==> src/rtl/lsu_wb_master_pkg.sv <==
// ----------------------------------------------------------------------------
// lsu_wb_master_pkg
//   Shared definitions for the load/store unit Wishbone master:
//   - access size encodings carried from the CPU request to o_wb_sel
//   - FSM state encoding
//   - read data returned on an errored response
//   - the registered bus request bundle
// ----------------------------------------------------------------------------
package lsu_wb_master_pkg;

  // Access size encodings (bit 2 selects zero-extension for sub-word loads).
  localparam logic [2:0] SIZE_B  = 3'b000;
  localparam logic [2:0] SIZE_H  = 3'b001;
  localparam logic [2:0] SIZE_W  = 3'b010;
  localparam logic [2:0] SIZE_BU = 3'b100;
  localparam logic [2:0] SIZE_HU = 3'b101;

  // Read data reported with an errored response.
  localparam logic [31:0] ERR_DATA = 32'hFFFF_FFFF;

  typedef enum logic [1:0] {
    ST_IDLE = 2'd0,
    ST_STB  = 2'd1,
    ST_WAIT = 2'd2,
    ST_RESP = 2'd3
  } state_e;

  // Bus request fields held stable for the whole transaction.
  typedef struct packed {
    logic        we;
    logic [31:0] addr;
    logic [31:0] data;
    logic [2:0]  sel;
  } wb_req_t;

endpackage

==> src/rtl/lsu_align_check.sv <==
// ----------------------------------------------------------------------------
// lsu_align_check
//   Combinational legality check of a CPU access.
//   Ports:
//     addr    [1:0]  low address bits of the request
//     size    [2:0]  access size encoding
//     illegal        1 when the size code is reserved or the address is
//                    misaligned for the access width
// ----------------------------------------------------------------------------
module lsu_align_check
  import lsu_wb_master_pkg::*;
(
  input  logic [1:0] addr,
  input  logic [2:0] size,
  output logic       illegal
);

  always_comb begin
    // NOTE: assign a default before the case so no path leaves the output
    // unassigned, which would infer a latch.
    illegal = 1'b1;
    case (size)
      SIZE_B, SIZE_BU: illegal = 1'b0;
      SIZE_H, SIZE_HU: illegal = addr[0];
      SIZE_W:          illegal = |addr;
      default:         illegal = 1'b1;  // reserved codes 011, 110, 111
    endcase
  end

endmodule

==> src/rtl/lsu_wb_master.sv <==
// ----------------------------------------------------------------------------
// lsu_wb_master
//   Converts single CPU load/store requests into Wishbone-style pipelined bus
//   cycles, one outstanding transaction at a time.
//
//   Parameter:
//     TIMEOUT_CYCLES  bus cycles a transaction may wait before abort (1..65535)
//   Configuration macro:
//     LSU_TIMEOUT_EN  defined   -> timeout counter aborts stuck transactions
//                     undefined -> no counter, STB/WAIT wait indefinitely
//   Ports:
//     i_clk, i_reset          clock, asynchronous active-low reset
//     i_req_*/o_req_ready     CPU request handshake and fields
//     o_rsp_valid/rdata/err   one-cycle completion pulse with read data/error
//     o_wb_*                  registered bus request (sel carries the size code)
//     i_wb_data/ack/stall     bus response
// ----------------------------------------------------------------------------
module lsu_wb_master
  import lsu_wb_master_pkg::*;
#(
  parameter int unsigned TIMEOUT_CYCLES = 255
) (
  input  logic        i_clk,
  input  logic        i_reset,
  // CPU request
  input  logic        i_req_valid,
  output logic        o_req_ready,
  input  logic        i_req_we,
  input  logic [31:0] i_req_addr,
  input  logic [31:0] i_req_wdata,
  input  logic [2:0]  i_req_size,
  // CPU response
  output logic        o_rsp_valid,
  output logic [31:0] o_rsp_rdata,
  output logic        o_rsp_err,
  // Bus request
  output logic        o_wb_stb,
  output logic        o_wb_we,
  output logic [31:0] o_wb_addr,
  output logic [31:0] o_wb_data,
  output logic [2:0]  o_wb_sel,
  // Bus response
  input  logic [31:0] i_wb_data,
  input  logic        i_wb_ack,
  input  logic        i_wb_stall
);

  state_e      state_q, state_d;
  wb_req_t     bus_q, bus_d;
  logic        stb_q, stb_d;
  logic        rsp_valid_q, rsp_valid_d;
  logic        rsp_err_q, rsp_err_d;
  logic [31:0] rdata_q, rdata_d;
  // Set for an illegal request: it spends one extra cycle in RESP before the
  // pulse so its accept-to-response latency matches the fastest bus path.
  logic        hold_q, hold_d;

  logic accept;
  logic illegal;
  logic ack_taken;
  logic timeout_hit;

  assign o_req_ready = (state_q == ST_IDLE);
  assign accept      = i_req_valid && (state_q == ST_IDLE);

  // An ack only counts while the strobe is being accepted or in WAIT.
  assign ack_taken = i_wb_ack &&
                     (((state_q == ST_STB) && !i_wb_stall) || (state_q == ST_WAIT));

  lsu_align_check u_align_check (
    .addr    (i_req_addr[1:0]),
    .size    (i_req_size),
    .illegal (illegal)
  );

  // --------------------------------------------------------------------------
  // State and output registers
  // --------------------------------------------------------------------------
  always_ff @(posedge i_clk or negedge i_reset) begin
    if (!i_reset) begin
      state_q     <= ST_IDLE;
      bus_q       <= '{we: 1'b0, addr: '0, data: '0, sel: SIZE_W};
      stb_q       <= 1'b0;
      rsp_valid_q <= 1'b0;
      rsp_err_q   <= 1'b0;
      rdata_q     <= '0;
      hold_q      <= 1'b0;
    end else begin
      // NOTE: non-blocking assignments so every register samples values from
      // before this edge, independent of statement order.
      state_q     <= state_d;
      bus_q       <= bus_d;
      stb_q       <= stb_d;
      rsp_valid_q <= rsp_valid_d;
      rsp_err_q   <= rsp_err_d;
      rdata_q     <= rdata_d;
      hold_q      <= hold_d;
    end
  end

  // --------------------------------------------------------------------------
  // Timeout counter: cleared on accept, counts every cycle in STB or WAIT.
  // timeout_hit fires in the cycle the count reaches TIMEOUT_CYCLES.
  // --------------------------------------------------------------------------
`ifdef LSU_TIMEOUT_EN
  logic [15:0] tmo_cnt_q;
  logic [15:0] tmo_cnt_inc;

  assign tmo_cnt_inc = tmo_cnt_q + 16'd1;
  assign timeout_hit = ((state_q == ST_STB) || (state_q == ST_WAIT)) &&
                       (tmo_cnt_inc == 16'(TIMEOUT_CYCLES));

  always_ff @(posedge i_clk or negedge i_reset) begin
    if (!i_reset) begin
      tmo_cnt_q <= '0;
    end else if (accept) begin
      tmo_cnt_q <= '0;
    end else if ((state_q == ST_STB) || (state_q == ST_WAIT)) begin
      tmo_cnt_q <= tmo_cnt_inc;
    end
  end
`else
  assign timeout_hit = 1'b0;
`endif

  // --------------------------------------------------------------------------
  // Next-state logic. A bus ack always wins over a timeout in the same cycle.
  // --------------------------------------------------------------------------
  always_comb begin
    state_d = state_q;
    case (state_q)
      ST_IDLE: begin
        if (accept) state_d = illegal ? ST_RESP : ST_STB;
      end
      ST_STB: begin
        if (ack_taken)        state_d = ST_RESP;
        else if (timeout_hit) state_d = ST_RESP;
        else if (!i_wb_stall) state_d = ST_WAIT;
      end
      ST_WAIT: begin
        if (ack_taken || timeout_hit) state_d = ST_RESP;
      end
      ST_RESP: begin
        if (!hold_q) state_d = ST_IDLE;
      end
      default: state_d = ST_IDLE;
    endcase
  end

  // --------------------------------------------------------------------------
  // Output logic: next values of the registered bus and response outputs.
  // --------------------------------------------------------------------------
  always_comb begin
    bus_d       = bus_q;
    stb_d       = stb_q;
    rsp_valid_d = 1'b0;
    rsp_err_d   = rsp_err_q;
    rdata_d     = rdata_q;
    hold_d      = hold_q;

    case (state_q)
      ST_IDLE: begin
        if (accept) begin
          bus_d = '{we: i_req_we, addr: i_req_addr, data: i_req_wdata, sel: i_req_size};
          if (illegal) begin
            rsp_err_d = 1'b1;
            rdata_d   = ERR_DATA;
            hold_d    = 1'b1;
          end else begin
            stb_d = 1'b1;
          end
        end
      end
      ST_STB, ST_WAIT: begin
        stb_d = (state_d == ST_STB);
        if (state_d == ST_RESP) begin
          rsp_valid_d = 1'b1;
          if (ack_taken) begin
            rsp_err_d = 1'b0;
            rdata_d   = i_wb_data;
          end else begin
            rsp_err_d = 1'b1;
            rdata_d   = ERR_DATA;
          end
        end
      end
      ST_RESP: begin
        if (hold_q) begin
          hold_d      = 1'b0;
          rsp_valid_d = 1'b1;
        end
      end
      default: ;
    endcase
  end

  assign o_wb_stb    = stb_q;
  assign o_wb_we     = bus_q.we;
  assign o_wb_addr   = bus_q.addr;
  assign o_wb_data   = bus_q.data;
  assign o_wb_sel    = bus_q.sel;
  assign o_rsp_valid = rsp_valid_q;
  assign o_rsp_err   = rsp_err_q;
  assign o_rsp_rdata = rdata_q;

endmodule
==> config.mk <==
export PLATFORM = asap7
export DESIGN_NAME = lsu_wb_master
export DESIGN_NICKNAME = d
export VERILOG_FILES = /design/src/rtl/lsu_wb_master_pkg.sv /design/src/rtl/lsu_align_check.sv /design/src/rtl/lsu_wb_master.sv
export SDC_FILE = /design/constraint.sdc
export NUM_CORES = 1
export LEC_CHECK = 0
export BUFFER_PORTS_ARGS = -buffer_cell BUFx2_ASAP7_75t_R
export CORE_MARGIN = 1.2
export CORE_UTILIZATION = 50
export CORNER = TC
export CTS_CLUSTER_SIZE = 24
export DETAILED_ROUTE_END_ITERATION = 8
export PLACE_DENSITY = 0.9
export SLEW_MARGIN = 0
export SYNTH_ARGS = -nofsm -noshare
export SYNTH_HDL_FRONTEND = slang
export SYNTH_SLANG_ARGS = --single-unit
==> constraint.sdc <==
# times in ps, capacitances in fF
create_clock -name i_clk -period 500 [get_ports i_clk]
set_clock_uncertainty 15 [all_clocks]
set_input_delay 150 -clock i_clk [delete_from_list [all_inputs] [get_ports i_clk]]
set_output_delay 150 -clock i_clk [all_outputs]
set_load 5 [all_outputs]
; Word level (Yosys, flattened, before mapping)
; Index checks and enable logic that the tools add are counted.
[totals]
in_bits = 105
out_inout_bits = 104
elab_cells = 65
ff_bits = 106
[classes]
n_eq_ne = 13
mux = 25
n_reduce_logical = 17
[op_table]
columns = cell, count
row1 = $mux 32, 4
row2 = $pmux 32 s2, 1
row3 = $mux 2, 6
row4 = $mux 1, 8
row5 = $pmux 1 s2, 4
row6 = $pmux 2 s4, 1
row7 = $reduce_or 2->1, 4
row8 = $eq 2x2->1 const B, 3
row9 = $eq 3x3->1 const B, 2
row10 = $reduce_and 3->1, 2
row11 = $eq 2x1->1 const B, 2
row12 = $ne 2x1->1 const B, 2
row13 = $ne 2x2->1 const B, 2
row14 = $reduce_and 4->1, 1
row15 = $reduce_bool 2->1, 2
row16 = $eq 3x1->1 const B, 1
row17 = $eq 3x2->1 const B, 1
row18 = $logic_and 1x1->1, 3
row19 = $logic_not 3->1, 1
row20 = $pmux 1 s3, 1
row21 = $logic_not 2->1, 1
row22 = $reduce_and 2->1, 1
row23 = $logic_not 1->1, 1
row24 = $logic_or 1x1->1, 1

; Longest topological paths before layout
[depth]
depth_word = 9
ltp_mapped = 6

; Hierarchy
; Synthesis repeated with hierarchy kept, for this count alone.
[unflattened]
cells_unflattened = 505
area_unflattened_um2 = 73.002
[by_module_without_submodules]
columns = mod, instances, area_each_um2, seq_area_each_um2, cells_per_inst
row1 = lsu_wb_master, 1, 72.667, 40.182, 502
row2 = lsu_align_check, 1, 0.335, 0.000, 3

; Least setup slack after synthesis
; No wires, ideal clock.
[synth_path]
path_type = input to register
startpoint = input i_req_addr[1]
endpoint = register rdata_q[10], in the netlist o_rsp_rdata[10]
stages = 5
arrival_time_ps = 315.7
slack_ps = 160.6
setup_ps = 8.7
path_buffers = 1
path_cell_list = OR4x1 -> AND2x2 -> OA33x2 -> BUFx6f -> OA22x2
[synth_between]
elab_chain_len = 8
[synth_lines]
columns = item, line
row1 = "start, declared", lsu_wb_master.sv:29  ; input logic [31:0] i_req_addr,
row2 = $reduce_or 2->1 (*), lsu_align_check.sv:25  ; SIZE_W: illegal = |addr;
row3 = $pmux 1 s3 (*), lsu_align_check.sv:22  ; case (size)
row4 = $mux 2 (2 in a row), lsu_wb_master.sv:133  ; if (accept) state_d = illegal ? ST_RESP : ST_STB;
row5 = $pmux 2 s4, lsu_wb_master.sv:131  ; case (state_q)
row6 = $eq 2x2->1, lsu_wb_master.sv:176  ; if (state_d == ST_RESP) begin
row7 = $ne 2x2->1 (no source line), --
row8 = $reduce_and 4->1 (no source line) (*), --
row9 = "end signal, assigned", lsu_wb_master.sv:96  ; rdata_q <= rdata_d;
row10 = "end, declared", lsu_wb_master.sv:53  ; logic [31:0] rdata_q, rdata_d;
; Mark *: on every way between the ends. The rest lies on a longest branch, timed or not.
; A chain may end at the register's enable or synchronous reset.

; Worst setup path in the final report
[layout_path]
startpoint = register state_q[0]
endpoint = output o_req_ready
[layout_between]
elab_chain_len = 1
[layout_lines]
columns = item, line
row1 = "start, declared", lsu_wb_master.sv:48  ; state_e state_q, state_d;
row2 = "start signal, assigned", lsu_wb_master.sv:91  ; state_q <= state_d;
row3 = $logic_not 2->1, lsu_wb_master.sv:63  ; assign o_req_ready = (state_q == ST_IDLE);
row4 = "end, declared", lsu_wb_master.sv:27  ; output logic o_req_ready,
; No other way between the ends.

==> metrics.txt <==
CP endpoint kind=output pin; Post-DRT Antenna Nets=0; Vias/cell=5.987; TritonRoute pass-1 iters=3; area share of the largest cell type after synthesis=60.47%; CP required=335 ps; Slew Viols, Final=0; Pint=0.7513 mW; first-pass GRT wire length=2.342 mm; DRT Wirelength=1.507 mm; starting density of the core=51.19%; Post-CTS Setup Inserts=0; power density over the cells=between 10000 and 15000 mW/mm²; drt initial violations=around 110; post-synth cell types=24; WL/cell=1.816 µm; Worst Setup Start Kind=register; total CTS buffers=9; Reg power frac=35.4%; DRC Markers=0; io pins=209; most numerous cell in the Yosys netlist=DFFASRHQNx1; htree depth=3; Achievable Freq=2467 MHz; I/O Buffers=208; maximum vdd drop=4.551 mV; reg2reg start=state_q[0]$_DFF_PN0_; CP Cell Sequence=AND2x2 > BUFx2; Synth area leader=DFFASRHQNx1; Mapped Cells=around 430; Synth top cells by count=106 x DFFASRHQNx1, 105 x INVx1, 72 x AO21x1, 68 x AND2x2, 32 x OA22x2; RSZ-0062 raised after global routing=no; # diodes=0; Seq/Total Area, Yosys=approximately three fifths; Area Growth Syn to Fin=34.18%; GR Util All Layers=9.496%; Hold Path Depth=2; fillers=681; Leakage=60.35 nW; GP Congestion=0.5647; DP HPWL=1.193 mm; slowest stage cell, crit path=DFFASRHQNx1; largest net degree at the start of global routing=~70; Worst Hold Class=register to register; Rows=42; asr flop ratio synth=100.0%; layout cell share with drive strength beyond 1=45.84%; Worst Path Buf+Inv=1; synth top area cells=DFFASRHQNx1 60%, AO21x1 9.5%, AND2x2 9.0%; Netlist Area Pre-Place=66.46 µm²; setup TNS=0 ps; chip height=13.93 µm; R2R depth=4; vias=around 5000; clock-pin transition on the worst setup and hold timing paths=approximately 28 ps; final hold violations=0; status=complete, no violations; vias in the first global route=4866; max cap viols=0; Worst Setup SP=state_q[0]$_DFF_PN0_; worst reg2reg endpoint=o_wb_data[6]$_DFFE_PN0P_; Clock Path Buffers=2; layout net count=846; Worst path depth=2; Final setup viols=0; crit path kind=register to output pin; clk root buf=BUFx4; worst relative slew slack=48.28%; Fin Hold WS=between 50 and 60 ps; Crit path largest cell delay=102 ps; period utilization=81.06%; R2R setup slack=165 ps; full die area=194.0 µm²; Sw Share=just over 40%; Die X=13.93 µm; clock share of power=11.5%; CP Capture Point=o_req_ready; GRT overflow=0; NetSw=around 0.53 mW; Yosys warnings=1; worst-skew pair later-pin latency=around 65 ps; CTS tree=built; clk sink count=106; Largest delay share family, worst path=flip-flops; Most used DFF post-synth=DFFASRHQNx1; # hold bufs at CTS=0; Core Region=129.8 µm²; Avg Cell Area, Syn=0.1535 µm²; post_cts resized=0; Gate power share=53.0%; Max Fanout on Critical Path=8; min Tclk post-route=just over 400 ps; worst-margin pin slew=165.5 ps; FF+latch count, synth=106; CP Data Arrival Time=approximately 240 ps
==> cell families (layout without fill, tap and decap cells) <==
family | count (synthesis) | count (layout) | synth area share (%)
flip-flops | 106 | 106 | 60.47
AND/OR/NAND/NOR | 85 | 85 | 11.23
buffers and inverters | 129 | 337 | 10.38
other | 1 | 106 | 0.06582
AO/OA/AOI/OAI | 112 | 112 | 17.86
==> state kept, by name (all words and copies together), names as in the netlist <==
register / cells
o_wb_addr: 32
o_wb_data: 32
o_wb_we: 1
o_rsp_valid: 1
o_rsp_err: 1
state_q: 2
o_rsp_rdata: 32
hold_q: 1
o_wb_stb: 1
o_wb_sel: 3
==> worst reg2reg max path, stage delays in order (launching register included) <==
cell	delay (ps)
DFFASRHQNx1	102
AND3x1	44
BUFx3	74
OR2x2	60
OA21x2	22
==> worst min-delay path by stage <==
| stage | slack, ps | to | startpoint |
|---|---|---|---|
| after detailed placement | 55 | o_wb_data[1]$_DFFE_PN0P_ | o_wb_data[1]$_DFFE_PN0P_ |
| after floorplan | 63 | o_rsp_valid$_DFF_PN0_ | hold_q$_DFFE_PN0P_ |
| after global placement | 55 | o_wb_addr[17]$_DFFE_PN0P_ | o_wb_addr[17]$_DFFE_PN0P_ |
| final | 54 | o_wb_addr[12]$_DFFE_PN0P_ | o_wb_addr[12]$_DFFE_PN0P_ |
| after global routing | 56 | o_wb_data[14]$_DFFE_PN0P_ | o_wb_data[14]$_DFFE_PN0P_ |
| after CTS | 54 | o_wb_addr[25]$_DFFE_PN0P_ | o_wb_addr[25]$_DFFE_PN0P_ |
==> final cells by class <==
type	instances	area [µm²]	area share, %
inverters	107	4.811	5.396
tie cells	106	4.636	5.199
well taps	84	2.449	2.747
clock buffers	16	1.997	2.240
flip-flops and latches	106	40.18	45.06
multi-input cells	197	19.33	21.68
repair buffers	214	15.76	17.67
==> power by group through the flow <==
stage	clock network, mW	logic, mW	registers [mW]
floorplan	0	0.527	0.452
global route	0.157	0.708	0.460
finish	0.148	0.680	0.454
detailed placement	0	0.682	0.464
CTS	0.150	0.684	0.455
global placement	0	0.672	0.461
==> per-layer routing <==
metal  global-route usage (%)  wire, µm  vias to the layer above
M4                      3.515       167                      133
M5                      6.261       149                        0
M1                          -         -                     1841
M3                      18.26       701                      401
M7                          0         0                        -
M6                          0         0                        0
M2                      19.16       488                     2594
==> placed cells by master (no fill, tap or decap), types with 4 or more instances in the layout <==
cell type      n
BUFx3          6
BUFx2        209
INVx1        105
OA22x2        32
AO21x1        72
DFFASRHQNx1  106
BUFx4          9
TIEHIx1      106
NAND2x1        5
AND2x2        68
OA21x2         4
==> metrics by stage <==
stage          area [µm²]  total power, mW  util, %  std cells  setup WS (ps)
4_1_cts             89.17            1.290    68.69        830          93.59
3_3_place_gp        87.17            1.133    67.15        814          116.7
6_report            89.17            1.282    68.69        830          94.72
2_1_floorplan       71.05           0.9791        -        538          160.6
3_5_place_dp        87.17            1.146    67.15        814          114.2
5_1_grt             89.17            1.325    68.69        830          84.99
Note: power is estimated with default switching activity, not from simulation.
